[config.mk]
export PLATFORM = asap7
export DESIGN_NAME = mem_access_stage_flat
export DESIGN_NICKNAME = d
export VERILOG_FILES = /design/src/rtl/mem_access_stage_if.sv /design/src/rtl/mem_access_stage.sv /design/src/flat_wrapper.sv
export SDC_FILE = /design/constraint.sdc
export NUM_CORES = 1
export LEC_CHECK = 0
export BUFFER_PORTS_ARGS = -buffer_cell BUFx4_ASAP7_75t_R
export CAP_MARGIN = 20
export CORE_MARGIN = 2.5
export CORE_UTILIZATION = 40
export CORNER = WC
export CTS_BUF_LIST = BUFx2_ASAP7_75t_R BUFx4_ASAP7_75t_R BUFx8_ASAP7_75t_R
export DETAILED_ROUTE_END_ITERATION = 16
export HOLD_SLACK_MARGIN = 3.0
export PLACE_DENSITY = 0.81
export SYNTH_ARGS = -nofsm -noshare
export SYNTH_HDL_FRONTEND = slang
export SYNTH_SLANG_ARGS = --single-unit
[constraint.sdc]
# times in ps, capacitances in fF
create_clock -name clk -period 393 [get_ports clk]
set_input_delay 0 -clock clk [delete_from_list [all_inputs] [get_ports clk]]
set_output_delay 0 -clock clk [all_outputs]
set_load 1 [all_outputs]
[src/rtl/mem_access_stage_if.sv]
// rtl/mem_access_stage_if.sv - data-memory req/gnt/rvalid bus between MEM stage and data RAM
interface mem_access_stage_if #(
  parameter int ADDR_W = 32,
  parameter int DATA_W = 32
);
  logic              dmem_req;
  logic              dmem_we;
  logic [ADDR_W-1:0] dmem_addr;
  logic [DATA_W-1:0] dmem_wdata;
  logic              dmem_gnt;
  logic              dmem_rvalid;
  logic [DATA_W-1:0] dmem_rdata;

  modport master (
    output dmem_req, dmem_we, dmem_addr, dmem_wdata,
    input  dmem_gnt, dmem_rvalid, dmem_rdata
  );

  modport slave (
    input  dmem_req, dmem_we, dmem_addr, dmem_wdata,
    output dmem_gnt, dmem_rvalid, dmem_rdata
  );
endinterface

[src/rtl/mem_access_stage.sv]
// rtl/mem_access_stage.sv - MEM pipeline stage: data-memory access FSM, stall and writeback (optional MEM_TIMEOUT_EN watchdog)
module mem_access_stage #(
  parameter int ADDR_W      = 32,
  parameter int DATA_W      = 32,
  parameter int REG_AW      = 5,
  parameter int TIMEOUT_CYC = 64
) (
  input  logic              clk,
  input  logic              rst,
  input  logic              mem_mem_re,
  input  logic              mem_mem_we,
  input  logic [ADDR_W-1:0] mem_mem_addr,
  input  logic [DATA_W-1:0] mem_store_data,
  input  logic              mem_regfile_we,
  input  logic [REG_AW-1:0] mem_regfile_waddr,
  input  logic [DATA_W-1:0] mem_data,
  mem_access_stage_if.master dmem,
  output logic              stall_o,
  output logic              wb_regfile_we,
  output logic [REG_AW-1:0] wb_regfile_waddr,
  output logic [DATA_W-1:0] wb_data,
  output logic              mem_err
);

  typedef enum logic [1:0] {IDLE, REQ, WAIT, RESP} state_t;

  state_t            state_q, state_d;
  logic [ADDR_W-1:0] addr_q, addr_d;
  logic [DATA_W-1:0] wdata_q, wdata_d;
  logic              we_q, we_d;
  logic              rf_we_q, rf_we_d;
  logic [REG_AW-1:0] rf_waddr_q, rf_waddr_d;
  logic              wb_we_q, wb_we_d;
  logic [REG_AW-1:0] wb_waddr_q, wb_waddr_d;
  logic [DATA_W-1:0] wb_data_q, wb_data_d;
  logic              stall_c;
  logic              req_c;
  logic              err_c;

`ifdef MEM_TIMEOUT_EN
  localparam int CNT_W = (TIMEOUT_CYC > 2) ? $clog2(TIMEOUT_CYC) : 1;
  localparam logic [CNT_W-1:0] CNT_LIM = CNT_W'(TIMEOUT_CYC - 1);
  logic [CNT_W-1:0] cnt_q, cnt_d;
`else
  logic unused_timeout_cfg;
  assign unused_timeout_cfg = (TIMEOUT_CYC == 0);
`endif

  // Next-state, latched access fields, writeback fields and combinational bus/stall outputs
  always_comb begin
    state_d    = state_q;
    addr_d     = addr_q;
    wdata_d    = wdata_q;
    we_d       = we_q;
    rf_we_d    = rf_we_q;
    rf_waddr_d = rf_waddr_q;
    wb_we_d    = wb_we_q;
    wb_waddr_d = wb_waddr_q;
    wb_data_d  = wb_data_q;
    stall_c    = 1'b0;
    req_c      = 1'b0;
    err_c      = 1'b0;
`ifdef MEM_TIMEOUT_EN
    cnt_d      = cnt_q;
`endif
    case (state_q)
      IDLE: begin
        if (mem_mem_re | mem_mem_we) begin
          // Store wins when both are set; the writeback slot becomes a bubble
          stall_c    = 1'b1;
          addr_d     = mem_mem_addr;
          wdata_d    = mem_store_data;
          we_d       = mem_mem_we;
          rf_we_d    = mem_regfile_we;
          rf_waddr_d = mem_regfile_waddr;
          wb_we_d    = 1'b0;
          state_d    = REQ;
`ifdef MEM_TIMEOUT_EN
          cnt_d      = '0;
`endif
        end else begin
          wb_we_d    = mem_regfile_we;
          wb_waddr_d = mem_regfile_waddr;
          wb_data_d  = mem_data;
        end
      end
      REQ: begin
        stall_c = 1'b1;
        req_c   = 1'b1;
        if (dmem.dmem_gnt) begin
          state_d = we_q ? RESP : WAIT;
        end
      end
      WAIT: begin
        stall_c = 1'b1;
        if (dmem.dmem_rvalid) begin
          wb_we_d    = rf_we_q;
          wb_waddr_d = rf_waddr_q;
          wb_data_d  = dmem.dmem_rdata;
          state_d    = RESP;
        end
      end
      RESP: begin
        // Upstream advances this cycle; its inputs are not yet the next instruction
        wb_we_d = 1'b0;
        state_d = IDLE;
      end
      default: state_d = IDLE;
    endcase
`ifdef MEM_TIMEOUT_EN
    if (state_q == REQ || state_q == WAIT) begin
      cnt_d = cnt_q + 1'b1;
      // Abandon the access; a grant arriving in this cycle is not seen since req is withdrawn
      if (cnt_q == CNT_LIM && !(state_q == WAIT && dmem.dmem_rvalid)) begin
        err_c     = 1'b1;
        req_c     = 1'b0;
        wb_we_d   = 1'b0;
        wb_data_d = '0;
        state_d   = RESP;
      end
    end
`endif
  end

  // State and datapath registers with synchronous reset
  always_ff @(posedge clk) begin
    if (rst) begin
      state_q    <= IDLE;
      addr_q     <= '0;
      wdata_q    <= '0;
      we_q       <= 1'b0;
      rf_we_q    <= 1'b0;
      rf_waddr_q <= '0;
      wb_we_q    <= 1'b0;
      wb_waddr_q <= '0;
      wb_data_q  <= '0;
`ifdef MEM_TIMEOUT_EN
      cnt_q      <= '0;
`endif
    end else begin
      state_q    <= state_d;
      addr_q     <= addr_d;
      wdata_q    <= wdata_d;
      we_q       <= we_d;
      rf_we_q    <= rf_we_d;
      rf_waddr_q <= rf_waddr_d;
      wb_we_q    <= wb_we_d;
      wb_waddr_q <= wb_waddr_d;
      wb_data_q  <= wb_data_d;
`ifdef MEM_TIMEOUT_EN
      cnt_q      <= cnt_d;
`endif
    end
  end

  // Combinational controls are forced low while reset is held so a mid-access reset drops req at once
  assign stall_o          = stall_c & ~rst;
  assign dmem.dmem_req    = req_c & ~rst;
  assign dmem.dmem_we     = we_q;
  assign dmem.dmem_addr   = addr_q;
  assign dmem.dmem_wdata  = wdata_q;
  assign wb_regfile_we    = wb_we_q;
  assign wb_regfile_waddr = wb_waddr_q;
  assign wb_data          = wb_data_q;
`ifdef MEM_TIMEOUT_EN
  assign mem_err          = err_c & ~rst;
`else
  assign mem_err          = 1'b0 & err_c;
`endif

endmodule

[src/flat_wrapper.sv]
// flat-port wrapper written by rule: the top's interface ports become plain ports
module mem_access_stage_flat 
#(
  parameter int ADDR_W      = 32,
  parameter int DATA_W      = 32,
  parameter int REG_AW      = 5,
  parameter int TIMEOUT_CYC = 64
)
  (clk, rst, mem_mem_re, mem_mem_we, mem_mem_addr, mem_store_data, mem_regfile_we, mem_regfile_waddr, mem_data, stall_o, wb_regfile_we, wb_regfile_waddr, wb_data, mem_err, dmem_dmem_req, dmem_dmem_we, dmem_dmem_addr, dmem_dmem_wdata, dmem_dmem_gnt, dmem_dmem_rvalid, dmem_dmem_rdata);
  mem_access_stage_if #(.ADDR_W(ADDR_W), .DATA_W(DATA_W)) dmem_i ();
  input  logic clk;
  input  logic rst;
  input  logic mem_mem_re;
  input  logic mem_mem_we;
  input  logic [ADDR_W-1:0] mem_mem_addr;
  input  logic [DATA_W-1:0] mem_store_data;
  input  logic mem_regfile_we;
  input  logic [REG_AW-1:0] mem_regfile_waddr;
  input  logic [DATA_W-1:0] mem_data;
  output logic stall_o;
  output logic wb_regfile_we;
  output logic [REG_AW-1:0] wb_regfile_waddr;
  output logic [DATA_W-1:0] wb_data;
  output logic mem_err;
  output wire logic [$bits(dmem_i.dmem_req)-1:0] dmem_dmem_req;
  output wire logic [$bits(dmem_i.dmem_we)-1:0] dmem_dmem_we;
  output wire logic [$bits(dmem_i.dmem_addr)-1:0] dmem_dmem_addr;
  output wire logic [$bits(dmem_i.dmem_wdata)-1:0] dmem_dmem_wdata;
  input wire logic [$bits(dmem_i.dmem_gnt)-1:0] dmem_dmem_gnt;
  input wire logic [$bits(dmem_i.dmem_rvalid)-1:0] dmem_dmem_rvalid;
  input wire logic [$bits(dmem_i.dmem_rdata)-1:0] dmem_dmem_rdata;
  assign dmem_dmem_req = dmem_i.dmem_req;
  assign dmem_dmem_we = dmem_i.dmem_we;
  assign dmem_dmem_addr = dmem_i.dmem_addr;
  assign dmem_dmem_wdata = dmem_i.dmem_wdata;
  assign dmem_i.dmem_gnt = dmem_dmem_gnt;
  assign dmem_i.dmem_rvalid = dmem_dmem_rvalid;
  assign dmem_i.dmem_rdata = dmem_dmem_rdata;
  mem_access_stage #(.ADDR_W(ADDR_W), .DATA_W(DATA_W), .REG_AW(REG_AW), .TIMEOUT_CYC(TIMEOUT_CYC)) u_core (.clk(clk), .rst(rst), .mem_mem_re(mem_mem_re), .mem_mem_we(mem_mem_we), .mem_mem_addr(mem_mem_addr), .mem_store_data(mem_store_data), .mem_regfile_we(mem_regfile_we), .mem_regfile_waddr(mem_regfile_waddr), .mem_data(mem_data), .dmem(dmem_i), .stall_o(stall_o), .wb_regfile_we(wb_regfile_we), .wb_regfile_waddr(wb_regfile_waddr), .wb_data(wb_data), .mem_err(mem_err));
endmodule
[asap7_excerpts/config.mk]
# Some lines of asap7/config.mk
# The design's config.mk overrides what is set with ?=.
export DONT_USE_CELLS          = *x1p*_ASAP7* *xp*_ASAP7*
export DONT_USE_CELLS          += SDF* ICG*
export IO_PLACER_H             ?= M4
export IO_PLACER_V             ?= M5
export PLACE_DENSITY ?= 0.60
export MIN_ROUTING_LAYER       ?= M2
export MIN_CLK_ROUTING_LAYER   ?= M4
export MAX_ROUTING_LAYER       ?= M7
[asap7_excerpts/tech.lef]
# Some lines of asap7/lef/asap7_tech_1x_201209.lef
LAYER M2
  TYPE ROUTING ;
  DIRECTION HORIZONTAL ;
  WIDTH 0.018 ;
  PITCH 0.045 0.036 ;
END M2
LAYER M3
  TYPE ROUTING ;
  DIRECTION VERTICAL ;
  PITCH 0.036 ;
  WIDTH 0.018 ;
END M3
LAYER M4
  TYPE ROUTING ;
  DIRECTION HORIZONTAL ;
  PITCH 0.048 ;
  WIDTH 0.024 ;
END M4
LAYER M5
  TYPE ROUTING ;
  DIRECTION VERTICAL ;
  PITCH 0.048 ;
  WIDTH 0.024 ;
END M5
LAYER M6
  TYPE ROUTING ;
  DIRECTION HORIZONTAL ;
  PITCH 0.064 ;
  WIDTH 0.032 ;
END M6
LAYER M7
  TYPE ROUTING ;
  DIRECTION VERTICAL ;
  PITCH 0.064 ;
  WIDTH 0.032 ;
  TYPE ROUTING ;
  DIRECTION VERTICAL ;
END M7
# Some lines of asap7/lef/asap7sc7p5t_28_R_1x_220121a.lef
SITE asap7sc7p5t
  CLASS CORE ;
  SIZE 0.054 BY 0.270 ;
END asap7sc7p5t
[asap7_excerpts/setRC.tcl]
# Some lines of asap7/setRC.tcl
# kohm/um and fF/um, for estimates until the routed wires are extracted.
set_layer_rc -layer M2 -resistance 4.62311E-02 -capacitance 1.84542E-01
set_layer_rc -layer M3 -resistance 3.63251E-02 -capacitance 1.53955E-01
set_layer_rc -layer M4 -resistance 2.03083E-02 -capacitance 1.89434E-01
set_layer_rc -layer M5 -resistance 1.93005E-02 -capacitance 1.71593E-01
set_layer_rc -layer M6 -resistance 1.18619E-02 -capacitance 1.76146E-01
set_layer_rc -layer M7 -resistance 1.25311E-02 -capacitance 1.47030E-01
set_wire_rc -signal -resistance 3.23151E-02 -capacitance 1.73323E-01
set_wire_rc -clock -resistance 5.13971E-02 -capacitance 1.44549E-01
[asap7_excerpts/cells.lib]
/* Parts of the Liberty data used for synthesis and timing (excerpt, values as in the source). It
   holds, for a selection of cell families, the type with the most total area after synthesis (run
   1). It also covers part of the worst setup path after layout (run 1). Delay tables are given for
   some arcs of that path. Where several tables fit an arc's edges, the slowest sets its delay;
   tables that set no delay on this path are left out. The other tables are samples, cut to their
   first index points. Units and nominal conditions, the same in each file, are given once. Other
   cells, attributes and tables are omitted. */
/* asap7/lib/NLDM/asap7sc7p5t_INVBUF_RVT_SS_nldm_220122.lib.gz */
library (asap7sc7p5t_INVBUF_RVT_SS_nldm_211120) {
  delay_model : table_lookup;
  capacitive_load_unit (1,ff);
  leakage_power_unit : "1pW";
  time_unit : "1ps";
  voltage_unit : "1V";
  nom_temperature : 100;
  nom_voltage : 0.63;
  operating_conditions (PVT_0P63V_100C) {
    process : 1;
    temperature : 100;
    voltage : 0.63;
  }
  lu_table_template (delay_template_7x7_x1) {
    variable_1 : input_net_transition;
    variable_2 : total_output_net_capacitance;
  }
  cell (BUFx2_ASAP7_75t_R) {
    area : 0.0729;
    leakage_power () {
      value : 1885.9;
    }
    pin (Y) {
      direction : output;
      function : "A";
    }
    pin (A) {
      direction : input;
      capacitance : 0.5065;
    }
  }
  cell (BUFx6f_ASAP7_75t_R) {
    area : 0.1458;
    pin (Y) {
      direction : output;
      function : "A";
      timing () {
        related_pin : "A";
        timing_sense : positive_unate;
        timing_type : combinational;
        cell_fall (delay_template_7x7_x1) {
          index_1 ("5, 10, 20, 40, 80, 160, 320");
          index_2 ("2.88, 5.76, 11.52, 23.04, 46.08, 92.16, 184.32");
          values ( \
            "23.4347, 26.8166, 32.4494, 42.4492, 61.4884, 99.0754, 174.014", \
            "25.3251, 28.6431, 34.2268, 44.2316, 63.2571, 100.827, 175.808", \
            "28.8082, 32.1925, 37.8381, 47.8333, 66.8814, 104.484, 179.415", \
            "35.6888, 39.0962, 44.7122, 54.6717, 73.7153, 111.175, 186.126", \
            "45.8207, 49.4843, 55.4354, 65.6246, 84.6795, 122.125, 197.015", \
            "59.1864, 63.2342, 69.599, 80.1976, 99.4632, 136.81, 211.456", \
            "76.2117, 80.7925, 87.8708, 99.0524, 118.571, 156.154, 230.7" \
          );
        }
      }
    }
    pin (A) {
      direction : input;
      capacitance : 1.11924;
    }
  }
  cell (INVx3_ASAP7_75t_R) {
    area : 0.0729;
    pin (Y) {
      direction : output;
      function : "!A";
      timing () {
        related_pin : "A";
        timing_sense : negative_unate;
        timing_type : combinational;
        cell_fall (delay_template_7x7_x1) {
          index_1 ("5, 10, 20, 40, 80, 160, 320");
          index_2 ("1.44, 2.88, 5.76, 11.52, 23.04, 46.08, 92.16");
          values ( \
            "6.6227, 9.01092, 13.7301, 23.0647, 41.7038, 78.8235, 153.192", \
            "8.48408, 10.7849, 15.5199, 24.868, 43.4394, 80.6075, 154.987", \
            "11.2209, 14.3869, 19.3142, 28.6378, 47.1749, 84.3335, 158.761", \
            "14.9617, 19.5175, 26.2252, 36.3408, 54.9979, 92.0915, 166.119", \
            "19.9924, 26.2912, 36.0137, 49.9321, 70.5074, 107.595, 181.751", \
            "26.8484, 35.6306, 49.2485, 68.9588, 97.2567, 138.824, 212.603", \
            "35.8842, 48.1267, 66.9776, 94.812, 134.175, 191.672, 275.878" \
          );
        }
      }
    }
    pin (A) {
      direction : input;
      capacitance : 1.64217;
    }
  }
}
/* asap7/lib/NLDM/asap7sc7p5t_OA_RVT_SS_nldm_211120.lib.gz */
library (asap7sc7p5t_OA_RVT_SS_nldm_211120) {
  lu_table_template (delay_template_7x7_x1) {
    variable_1 : input_net_transition;
    variable_2 : total_output_net_capacitance;
  }
  cell (OA211x2_ASAP7_75t_R) {
    area : 0.11664;
    leakage_power () {
      value : 2244.72;
    }
    pin (Y) {
      direction : output;
      function : "(A1 * B * C) + (A2 * B * C)";
      timing () {
        related_pin : "B";
        timing_sense : positive_unate;
        timing_type : combinational;
        when : "(A1 * !A2 * C)";
        cell_rise (delay_template_7x7_x1) {
          index_1 ("5, 10, 20, 40, 80, 160, 320");
          index_2 ("1.44, 2.88, 5.76, 11.52, 23.04, 46.08, 92.16");
          values ( \
            "38.8606, 45.3558, 56.3004, 75.8177, 113.157, 187.057, 334.455", \
            "40.259, 46.7814, 57.7156, 77.2451, 114.58, 188.487, 335.882", \
            "42.9015, 49.4173, 60.3467, 79.8734, 117.222, 191.123, 338.524", \
            "48.0849, 54.5806, 65.5004, 85.0264, 122.377, 196.284, 343.685", \
            "56.939, 63.5229, 74.5486, 94.1304, 131.513, 205.408, 352.821", \
            "69.511, 76.3504, 87.5727, 107.378, 145.106, 218.968, 366.325", \
            "85.0829, 92.5913, 104.281, 124.368, 161.913, 236.003, 383.517" \
          );
        }
      }
    }
    pin (A1) {
      direction : input;
      capacitance : 0.452518;
    }
    pin (A2) {
      direction : input;
      capacitance : 0.481403;
    }
    pin (B) {
      direction : input;
      capacitance : 0.364942;
    }
    pin (C) {
      direction : input;
      capacitance : 0.375156;
    }
  }
}
/* asap7/lib/NLDM/asap7sc7p5t_SEQ_RVT_SS_nldm_220123.lib */
library (asap7sc7p5t_SEQ_RVT_SS_nldm_220123) {
  power_lut_template (passive_power_template_7x1) {
    variable_1 : input_transition_time;
  }
  cell (DFFHQNx1_ASAP7_75t_R) {
    area : 0.2916;
    leakage_power () {
      value : 3148.24;
    }
    pin (QN) {
      direction : output;
      function : "IQN";
    }
    pin (CLK) {
      direction : input;
      capacitance : 0.446638;
      internal_power () {
        when : "(!D * !QN)";
        fall_power (passive_power_template_7x1) {
          index_1 ("5, 10");
          values ( \
            "0.451302, 0.449199" \
          );
        }
      }
    }
    pin (D) {
      direction : input;
      capacitance : 0.524726;
    }
    ff (IQN,IQNN) {
      clocked_on : "CLK";
      next_state : "!D";
    }
  }
}
/* asap7/lib/NLDM/asap7sc7p5t_SIMPLE_RVT_SS_nldm_211120.lib.gz */
library (asap7sc7p5t_SIMPLE_RVT_SS_nldm_211120) {
  cell (NAND2x1_ASAP7_75t_R) {
    area : 0.08748;
    leakage_power () {
      value : 1019.9;
    }
    pin (Y) {
      direction : output;
      function : "(!A) + (!B)";
    }
    pin (A) {
      direction : input;
      capacitance : 0.924899;
    }
    pin (B) {
      direction : input;
      capacitance : 0.924444;
    }
  }
}
# After elaboration in Yosys (flattened, before gate mapping)
# Cells that the tools add are included.
classes:
  eq_ne: 7
  n_mux: 17
  bitwise: 4
  n_reduce_logical: 8
ops:
  columns: ["operator", "n"]
  rows:
  - ["two-way mux 32 bit", 2]
  - ["one-hot mux 32 bit (2 select lines)", 1]
  - ["two-way mux 5 bit", 2]
  - ["one-hot mux 5 bit (2 select lines)", 1]
  - ["one-hot mux 2 bit (4 select lines)", 1]
  - ["two-way mux 2 bit", 3]
  - ["!= test 2 bit, second input constant", 3]
  - ["AND reduction 3 bit", 2]
  - ["two-way mux 1 bit", 5]
  - ["equality test 2 bit, second input constant", 2]
  - ["AND reduction 2 bit", 2]
  - ["one-hot mux 1 bit (3 select lines)", 1]
  - ["nonzero test 3 bit", 1]
  - ["bitwise AND 1 bit", 2]
  - ["equality test 2 x 1 -> 1 bit, second input constant", 1]
  - ["zero test 2 bit", 1]
  - ["!= test 2 x 1 -> 1 bit, second input constant", 1]
  - ["one-hot mux 1 bit (2 select lines)", 1]
  - ["nonzero test 2 bit", 1]
  - ["OR reduction 2 bit", 1]
  - ["NOT 1 bit", 1]
  - ["OR 1 bit", 1]
totals:
  ff_bits: 111
  inputBits: 140
  output_inout_bits: 106
  wordCells: 45

# Longest topological paths before layout
# Gate-level depths: netlist (run 1).
depth:
  depth_word: 4
  depth_mapped: 9
  ltp_nobuf: 4

# Worst setup path after synthesis (run 1)
# OpenSTA, ideal clock, no wires.
synth_timing:
  kind: "reg-to-reg"
  start: "register u_core.state_q[1]"
  end: "register u_core.wdata_q[10], in the netlist u_core.dmem.dmem_wdata[10]"
  setup_ps: 27.3
  arrival_ps: 353.2
  t_required_ps: 365.7
  slack_ps: 12.5
  stages_incl_launch_ff: 9
  n_path_buf: 4
  cell_sequence: "DFFHQNx1 > INVx3 > OR3x1 > BUFx3 > BUFx12f > BUFx6f > NAND2x1 > OA211x2 > BUFx3"
synth_between:
  elab_chain_cells: 2
synth_rtl:
  columns: ["item", "line", "text"]
  rows:
  - ["from (decl)", "mem_access_stage.sv:27", "state_t state_q, state_d;"]
  - ["from (signal assigned)", "mem_access_stage.sv:141", "state_q <= state_d;"]
  - ["zero test 2 bit", "mem_access_stage.sv:66", "case (state_q)"]
  - ["AND reduction 2 bit (no line)", null, null]
  - ["to (signal assigned)", "mem_access_stage.sv:143", "wdata_q <= wdata_d;"]
  - ["to (decl)", "mem_access_stage.sv:29", "logic [DATA_W-1:0] wdata_q, wdata_d;"]
# No other way between the ends.
# A chain may end at the register's enable or synchronous reset.

# Worst setup path in the final report (run 1)
layout_timing:
  start: "register u_core.state_q[0]"
  end: "register u_core.wdata_q[13], in the netlist u_core.dmem.dmem_wdata[13]"
# Same word-level chain as after synthesis.

# Cells and area after synthesis (run 1), for the excerpt's cell types
synth_cell_usage:
  columns: ["cell", "n", "area_um2"]
  rows:
  - ["DFFHQNx1", 111, 32.368]
  - ["OA211x2", 108, 12.597]
  - ["NAND2x1", 73, 6.386]
  - ["BUFx2", 79, 5.759]
  - ["BUFx6f", 26, 3.791]
  - ["INVx3", 2, 0.146]
  - ["types not in the excerpt (16)", 297, 22.278]
  - ["all cells", 696, 83.325]

# Slew, load and delay along the final worst setup path (run 1)
# Loads are pin plus wire capacitance. Wire resistance can move a delay away from a plain table lookup.
layout_path_start:
  kind: "reg-to-reg"
  launch_clock_arrival_ps: 99.7
layout_arcs:
  columns: ["cell", "pins", "edge_in_out", "input_wire_delay_ps", "input_slew_ps", "fanout", "load_fF", "arc_delay_ps", "t_out_ps"]
  rows:
  - ["DFFHQNx2", "CLK -> QN", "rise -> rise", 0.0, 51.1, 2, 1.72, 95.6, 195.3]
  - ["BUFx4f", "A -> Y", "rise -> rise", 0.1, 35.0, 5, 4.60, 36.7, 232.1]
  - ["INVx3", "A -> Y", "rise -> fall", 0.3, 23.3, 2, 1.51, 12.0, 244.4]
  - ["OR3x1", "A -> Y", "fall -> fall", 0.2, 11.4, 1, 1.23, 45.2, 289.8]
  - ["BUFx6f", "A -> Y", "fall -> fall", 0.1, 24.0, 14, 13.44, 39.5, 329.3]
  - ["BUFx3", "A -> Y", "fall -> fall", 4.2, 34.2, 17, 13.82, 57.3, 390.8]
  - ["NAND2x1", "B -> Y", "fall -> rise", 1.4, 55.3, 1, 0.58, 24.7, 416.8]
  - ["OA211x2", "B -> Y", "rise -> rise", 0.1, 27.3, 1, 1.08, 43.1, 460.0]
layout_path_end:
  arrival_ps: 460.2
  t_required_ps: 470.8
  slack_ps: 10.6

==> results.cfg, run 1 <==
[worst_setup_path]
required_ps = 471
path_cells = BUFx4f > INVx3 > OR3x1 > BUFx6f > BUFx3 > NAND2x1 > OA211x2
start_kind = flip-flop
crit_arrival_ps = 460
reg2reg_from = u_core.state_q[0]
slowest_delay_ps = 96
crit_start = u_core.state_q[0]
crit_fanout = 17
end_kind = flip-flop
crit_type = reg2reg
slowest_stage = DFFHQNx2

[finish]
num-fill-cells = 884
drive_above_1_share_pct = 61.7
layoutNonFillerInstCount = 1194
seq_area_sq_um = 32.4
multi_input_area_sq_um = 30.9
area_growth_pct = 44.5
nets = 1225
layout_commonest_cell = BUFx2
antenna_cells = 0
final_cell_mix = 275 x BUFx2, 252 x BUFx4, 110 x DFFHQNx1

[global_routing]
grt_pass1_wl_um = 3710
grt_start_max_net_pins = 49
grt_pass1_vias = 6822
grt_usage_pct = 7.69
grt_remaining_overflow = 0

[sta]
skew_ps = 8.49
maxSlewViolCount = 0
period_share_pct = 97.3
final-setup-viol-count = 0
hold_viol = 0
max_slew_margin_pct = 51.0
fin_crit_ps = 382
tightest_slew_ps = 157
fmax_mhz = 2610

[pwr]
p_leak_nw = 1630
powerDensity_nw_per_um2 = 7090
ir_drop_mv = 2.51
finalPower_uw = 854

[detailed_routing]
drcViolationCount = 0
wl_m3_um = 1260
wl_per_cell_um = 2.22
routedLengthm2_um = 802
drtAntennaViolNets = 0
vias = 7454
viasPerCell = 6.24
wl_um = 2650
m4_wirelength_um = 326
dr.pass1.iters = 4
first_iter_violations = 200

[die]
die_x_um = 19.4
ios = 246
row_count = 52
coreArea_sq_um = 202
start_util_pct = 41.3
die_h_um = 19.4
die-area_sq_um = 378

[clock_network]
clkTransAtPathRegs_ps = 51
cts_tree = built
numCtsBuffers = 9
clockRootBuffer = BUFx4
htreeDepth = 3
cts_buffer_depth = 2
clock_latency_ps = 100
cts_sinks = 111

[placement]
dpl.hpwl_um = 1750
io_buffers = 244
placed_cells = 909
routabilityCongestion = 0.523

[yosys]
ys.flop_type = DFFHQNx1
yosysTopAreaCellShare_pct = 38.8
yosysTopAreaCell = DFFHQNx1
syn_inst = 696
synthArstFlopShare_pct = 0
syn_area_sq_um = 83.3
syn_nets = 836
yosysUniqueCellTypes = 22
synth_top_cells_by_area = DFFHQNx1 39%, OA211x2 15%, NAND2x1 7.7%
ys_ff_latch = 111
syn_area_per_cell_sq_um = 0.120
yosysSeqAreaShare_pct = 38.8
ys_warn_count = 1

[status]
status = completed

[min_path]
hp-class = in2reg
min-delay-start = mem_mem_addr[10]

[run]
maxCapViolCount = 0
final cells by class:
cell class	instances	area share (%)
tap	104	2.52
clock inverter	6	0.775
multi-input combinational	311	25.6
clock buffer	10	0.823
timing repair buffer	539	39.2
inverter	112	4.14
tie	1	0.0363
sequential	111	26.9
worst max-delay path: cells and delay by family (launching register included):
kind | cells | cell delay, ps
simple gates | 2 | 70
flops | 1 | 96
compound gates | 1 | 43
buf+inv | 4 | 145
final timing paths:
| path | end | slack (ps) | cells past startpoint |
|---|---|---|---|
| setup / recovery | u_core.dmem.dmem_wdata[13] | 11 | 7 |
| hold / removal | u_core.dmem.dmem_addr[10] | 11 | 4 |
| setup reg to reg | u_core.dmem.dmem_wdata[13] | 11 | 7 |
| hold reg to reg | u_core.wb_regfile_we | 104 | 2 |
per-layer routing:
metal / GRT usage (%) / share of wire [%]
M2: 13.8 / 30
M3: 14.7 / 47
M4: 4.24 / 12
M5: 5.22 / 9.9
M6: 0 / 0
M7: 0 / 0
cell usage after synthesis, types with 2 or more instances:
master / number
AND3x1: 40
BUFx12f: 4
DFFHQNx1: 111
BUFx4f: 3
AND2x4: 2
OR2x2: 2
OA211x2: 108
BUFx2: 79
OR3x1: 39
NAND2x1: 73
AOI21x1: 2
INVx3: 2
NOR2x1: 2
AO21x1: 39
INVx1: 110
BUFx6f: 26
BUFx3: 49
registers in the layout (all words and copies together), names as in the netlist:
| signal | flops |
|---|---|
| u_core.rf_waddr_q | 5 |
| u_core.dmem.dmem_addr | 32 |
| u_core.state_q | 2 |
| u_core.rf_we_q | 1 |
| u_core.wb_regfile_we | 1 |
| u_core.dmem.dmem_wdata | 32 |
| u_core.dmem.dmem_we | 1 |
| u_core.wb_regfile_waddr | 5 |
| u_core.wb_data | 32 |
power breakdown:
group          total, mW  switching [mW]  internal (mW)  leakage (nW)
clock network      0.133          0.0916         0.0412          23.8
registers          0.358          0.0253          0.332           311
logic              0.363           0.145          0.216          1290
total              0.854           0.262          0.590          1630
metrics by stage:
step	utilization [%]	setup WS (ps)	hold slack, ps	TNS, ps	cell area [sq um]
floorplan	-	12.5	-8.68	0	83.3
global placement	48.9	28.9	32.9	0	98.5
detailed placement	48.9	25.6	33.7	0	98.5
CTS	56.7	0.0293	-36.7	0	114
global route	59.7	-1.75	2.78	-1.75	120
finish	59.7	10.6	10.8	0	120
cells by family (layout without fill, tap and decap cells):
kind of cell	count (synthesis)	in the layout	synth area share, %
and+or+nand+nor	158	158	16.7
other	1	1	0.0525
AOI/OAI and AO/OA	153	153	20.1
buffers and inverters	273	667	24.2
DFF	111	111	38.8
repair_timing:
| item | in CTS | in global routing |
|---|---|---|
| pin swaps | 2 | 1 |
| hold buffers | 187 | 79 |
| endpoints found under the setup margin | 1 | 13 |
| gates resized for setup | 4 | 8 |
| endpoints found under the hold margin | 111 | 60 |
| setup buffers | 4 | 0 |
No activity file was read; power rests on OpenSTA's default activity.
==> run 2, diff against run 1 <==
--- a/config.mk
+++ b/config.mk
@@ -8,12 +8,12 @@
 export BUFFER_PORTS_ARGS = -buffer_cell BUFx4_ASAP7_75t_R
 export CAP_MARGIN = 20
 export CORE_MARGIN = 2.5
-export CORE_UTILIZATION = 40
+export CORE_UTILIZATION = 47
 export CORNER = WC
 export CTS_BUF_LIST = BUFx2_ASAP7_75t_R BUFx4_ASAP7_75t_R BUFx8_ASAP7_75t_R
 export DETAILED_ROUTE_END_ITERATION = 16
 export HOLD_SLACK_MARGIN = 3.0
-export PLACE_DENSITY = 0.81
+export PLACE_DENSITY = 0.91
 export SYNTH_ARGS = -nofsm -noshare
 export SYNTH_HDL_FRONTEND = slang
 export SYNTH_SLANG_ARGS = --single-unit
==> results.cfg, run 2 (synthesis results as in run 1) <==
[clock_network]
cts_sinks = 111
clkTransAtPathRegs_ps = 46
cts_tree = built
clockRootBuffer = BUFx4
htreeDepth = 3
cts_buffer_depth = 2
numCtsBuffers = 9
clock_latency_ps = 97

[sta]
tightest_slew_ps = 150
timing.final.ws_setup_ps = 6.81
hold_viol = 0
period_share_pct = 98.3
skew_ps = 6.03
maxSlewViolCount = 0
fin_crit_ps = 386
fmax_mhz = 2590
max_slew_margin_pct = 53.2
final-setup-viol-count = 0

[worst_setup_path]
start_kind = flip-flop
worstRegToRegCells = 7
required_ps = 472
rrSetupSlack_ps = 7
crit_arrival_ps = 465
crit_fanout = 27
crit_type = reg2reg
end_kind = flip-flop

[placement]
placed_cells = 900
pre_cts_ws_ps = 26.8
dpl.hpwl_um = 1730
routabilityCongestion = 0.579
place_area_sq_um = 98.6
io_buffers = 244

[die]
die_x_um = 18.3
row_count = 48
coreArea_sq_um = 171
ios = 246
start_util_pct = 48.6
die_h_um = 18.3
die-area_sq_um = 335

[detailed_routing]
viasPerCell = 6.36
wl_m3_um = 1260
drcViolationCount = 0
first_iter_violations = 190
dr.pass1.iters = 4
drtAntennaViolNets = 0
wl_um = 2640
wl_per_cell_um = 2.28
vias = 7360
m4_wirelength_um = 316
routedLengthm2_um = 791

[finish]
num-fill-cells = 663
final_cell_mix = 253 x BUFx4, 248 x BUFx2, 110 x DFFHQNx1
stdcell_area_sq_um = 118
nets = 1196
area_growth_pct = 41.3
antenna_cells = 0
layout_commonest_cell = BUFx4
drive_above_1_share_pct = 60.6
layoutNonFillerInstCount = 1157

[global_routing]
grt_pass1_wl_um = 3700
grt_remaining_overflow = 0
grt_pass1_vias = 6790
grt_usage_pct = 8.62
grt_start_max_net_pins = 42

[pwr]
powerDensity_nw_per_um2 = 7160
ir_drop_mv = 2.70
p_leak_nw = 1600

[min_path]
hold_path_depth = 4
hp-class = in2reg

[status]
status = completed

[run]
maxCapViolCount = 0
## run 2: cell count changes in the layout (fill, tap and decap cells not counted), moves of 2 or more
cell,delta
BUFx4f,-4
BUFx6f,+6
BUFx3,-7
CKINVDCx5p33,-2
BUFx2,-27
## run 2: per-layer routing
metal,track usage [%],vias up,share of wire (%)
M1,-,2880,-
M4,4.36,180,12
M3,16.5,548,48
M2,15.6,3750,30
M5,6.02,2,10
M7,0,-,0
M6,0,0,0
## run 2: critical path, stage by stage, from the launching register on
cell and delay [ps]:
DFFHQNx1 107, INVx3 25, BUFx6f 44, NAND2x1 33, BUFx6f 49, AO21x1 38, BUFx2 27, OA211x2 36
## run 2: path summary, 6_finish.rpt
kind / from / end
max: u_core.state_q[1] / u_core.wb_data[30]
min: dmem_dmem_rdata[4] / u_core.wb_data[4]
max reg2reg: u_core.state_q[1] / u_core.wb_data[30]
min reg2reg: u_core.wb_regfile_we / u_core.wb_regfile_we
## run 2: final cells by class
cell class	count	area [sq um]	share of cell area [%]
clock buffers	10	1.09	0.928
well taps	96	2.80	2.38
clock inverters	6	0.423	0.359
multi-input cells	311	30.7	26.1
repair buffers	510	45.3	38.5
inverters	112	4.99	4.23
tie cells	1	0.0437	0.0371
flip-flops and latches	111	32.4	27.5
## run 2: what timing repair did
| action | 4_1_cts | 5_1_grt |
|---|---|---|
| gates resized for setup | 1 | 1 |
| hold buffers | 184 | 55 |
| pin swaps | 0 | 1 |
| endpoints found under the setup margin | 1 | 12 |
| setup buffers | 2 | 0 |
| hold endpoints to repair | 111 | 51 |
## run 2: power breakdown
part / internal [mW] / switching (mW)
Combinational: 0.209 / 0.143
Clock: 0.0440 / 0.0871
Sequential: 0.332 / 0.0261
## run 2: metrics by stage
step / total power [mW] / setup TNS (ps) / utilization, % / hold WS [ps]
floorplan: 0.627 / 0 / - / -8.68
global placement: 0.679 / 0 / 57.5 / 33.8
detailed placement: 0.683 / 0 / 57.5 / 34.4
CTS: 0.831 / 0 / 66.3 / -33.4
global route: 0.868 / -7.71 / 68.7 / 2.67
finish: 0.843 / 0 / 68.7 / 5.55
==> run 3, diff against run 2 <==
--- a/config.mk
+++ b/config.mk
@@ -7,13 +7,14 @@
 export LEC_CHECK = 0
 export BUFFER_PORTS_ARGS = -buffer_cell BUFx4_ASAP7_75t_R
 export CAP_MARGIN = 20
-export CORE_MARGIN = 2.5
+export CORE_MARGIN = 1
 export CORE_UTILIZATION = 47
 export CORNER = WC
 export CTS_BUF_LIST = BUFx2_ASAP7_75t_R BUFx4_ASAP7_75t_R BUFx8_ASAP7_75t_R
 export DETAILED_ROUTE_END_ITERATION = 16
 export HOLD_SLACK_MARGIN = 3.0
 export PLACE_DENSITY = 0.91
+export RECOVER_POWER = 50
 export SYNTH_ARGS = -nofsm -noshare
 export SYNTH_HDL_FRONTEND = slang
 export SYNTH_SLANG_ARGS = --single-unit
==> results.cfg, run 3 (synthesis results as in run 1) <==
[clock_network]
clock_latency_ps = 95
htreeDepth = 3
cts_buffer_depth = 2
clockRootBuffer = BUFx4
clkTransAtPathRegs_ps = 43
cts_tree = built
numCtsBuffers = 9
cts_sinks = 111

[worst_setup_path]
crit_arrival_ps = 461
end_kind = flip-flop
crit_fanout = 25
cp_num_buf_inv = 4
crit_family = buffers and inverters
crit_type = reg2reg
cpMostUsedCell = BUFx2
slowest_stage = DFFHQNx1
slowest_delay_ps = 110
path_cells = INVx3 > BUFx2 > NAND2x1 > BUFx5 > AO21x1 > BUFx2 > OA211x2
required_ps = 469
start_kind = flip-flop

[finish]
antenna_cells = 0
final_cell_mix = 253 x BUFx4, 232 x BUFx2, 110 x DFFHQNx1
nets = 1169
num-fill-cells = 713
layout_commonest_cell = BUFx4
stdcell_area_sq_um = 116
drive_above_1_share_pct = 59.5
area_growth_pct = 39.0

[detailed_routing]
m4_wirelength_um = 250
drtAntennaViolNets = 0
vias = 7195
viasPerCell = 6.36
first_iter_violations = 182
wl_m3_um = 1110
routed.top_layer = M5
drcViolationCount = 0
dr.pass1.iters = 4
wl_um = 2190
routedLengthm2_um = 656
wl_per_cell_um = 1.93

[die]
start_util_pct = 47.4
die-area_sq_um = 235
die_h_um = 15.3
ios = 246
coreArea_sq_um = 176
row_count = 49
die_x_um = 15.3

[placement]
place_area_sq_um = 97.9
routabilityCongestion = 0.562
dpl.hpwl_um = 1350
io_buffers = 244
pre_cts_ws_ps = 18.8

[sta]
max_slew_margin_pct = 54.0
final-setup-viol-count = 0
period_share_pct = 98.2
hold_viol = 0
skew_ps = 5.40
fin_crit_ps = 386
timing.final.ws_setup_ps = 7.05
maxSlewViolCount = 0
rsz0062_at_grt = true
fmax_mhz = 2590
tightest_slew_ps = 147

[global_routing]
grt_usage_pct = 10.8
grt_start_max_net_pins = 51
grt_pass1_vias = 6809
grt_pass1_wl_um = 3240
grt_remaining_overflow = 0

[pwr]
finalPower_uw = 838
p_leak_nw = 1580
powerDensity_nw_per_um2 = 7230
ir_drop_mv = 2.73

[status]
status = completed

[run]
maxCapViolCount = 0

[min_path]
hp-class = in2reg
==> run 3: cell types whose count changed in the layout (fill, tap and decap cells not counted), moves of 2 or more <==
cell / previous run / this run
BUFx10: 0 / 2
BUFx2: 248 / 232
BUFx3: 4 / 0
BUFx5: 2 / 5
BUFx6f: 12 / 4
INVx2: 2 / 0
INVx3: 6 / 3
==> run 3: final timing paths <==
kind | from | endpoint | slack [ps] | cells after the start
worst min register to register | u_core.wb_regfile_we | u_core.wb_regfile_we | 105 | 2
worst max-delay path | u_core.state_q[1] | u_core.wb_data[24] | 7 | 7
worst max register to register | u_core.state_q[1] | u_core.wb_data[24] | 7 | 7
worst min-delay path | dmem_dmem_rdata[7] | u_core.wb_data[7] | 10 | 4
==> run 3: layout make-up <==
class	count	area (sq um)	share of cell area [%]
inverter	112	4.99	4.30
multi-input combinational	311	30.7	26.5
sequential	111	32.4	28.0
timing repair buffer	483	43.3	37.4
clock buffer	15	1.46	1.26
clock inverter	1	0.0875	0.0755
tie	1	0.0437	0.0378
tap	98	2.86	2.47
==> run 3: through the flow <==
step | cells | utilization (%) | TNS [ps] | hold slack [ps]
floorplan | 696 | - | 0 | -8.68
global placement | 896 | 55.7 | 0 | 33.0
detailed placement | 896 | 55.7 | 0 | 33.7
CTS | 1096 | 64.3 | 0 | -30.8
global route | 1132 | 65.9 | -21.1 | 2.39
finish | 1132 | 65.9 | 0 | 9.66
==> run 3: worst min-delay path, cell delays in order <==
cell and delay (ps):
BUFx4 34, AND3x1 24, AO21x1 26, OA211x2 47
==> run 3: report_power, final <==
group / switching [mW] / internal (mW)
clock: 0.0821 / 0.0498
sequential: 0.0265 / 0.333
combinational: 0.139 / 0.207
total: 0.247 / 0.589
==> run 3: timing repair <==
| item | 4_1_cts | 5_1_grt |
|---|---|---|
| resized for setup | 4 | 4 |
| pin swaps | 0 | 1 |
| gates cloned | 0 | 0 |
| hold buffers | 183 | 34 |
| setup buffers | 1 | 2 |
| setup endpoints to repair | 1 | 5 |
| endpoints found under the hold margin | 111 | 30 |
==> run 3: routing by layer <==
layer  GRT usage (%)  vias up
M3              23.3      554
M2              20.2     3650
M7                 0        -
M4              3.97      165
M5              5.36        0
M1                 -     2826
M6                 0        0
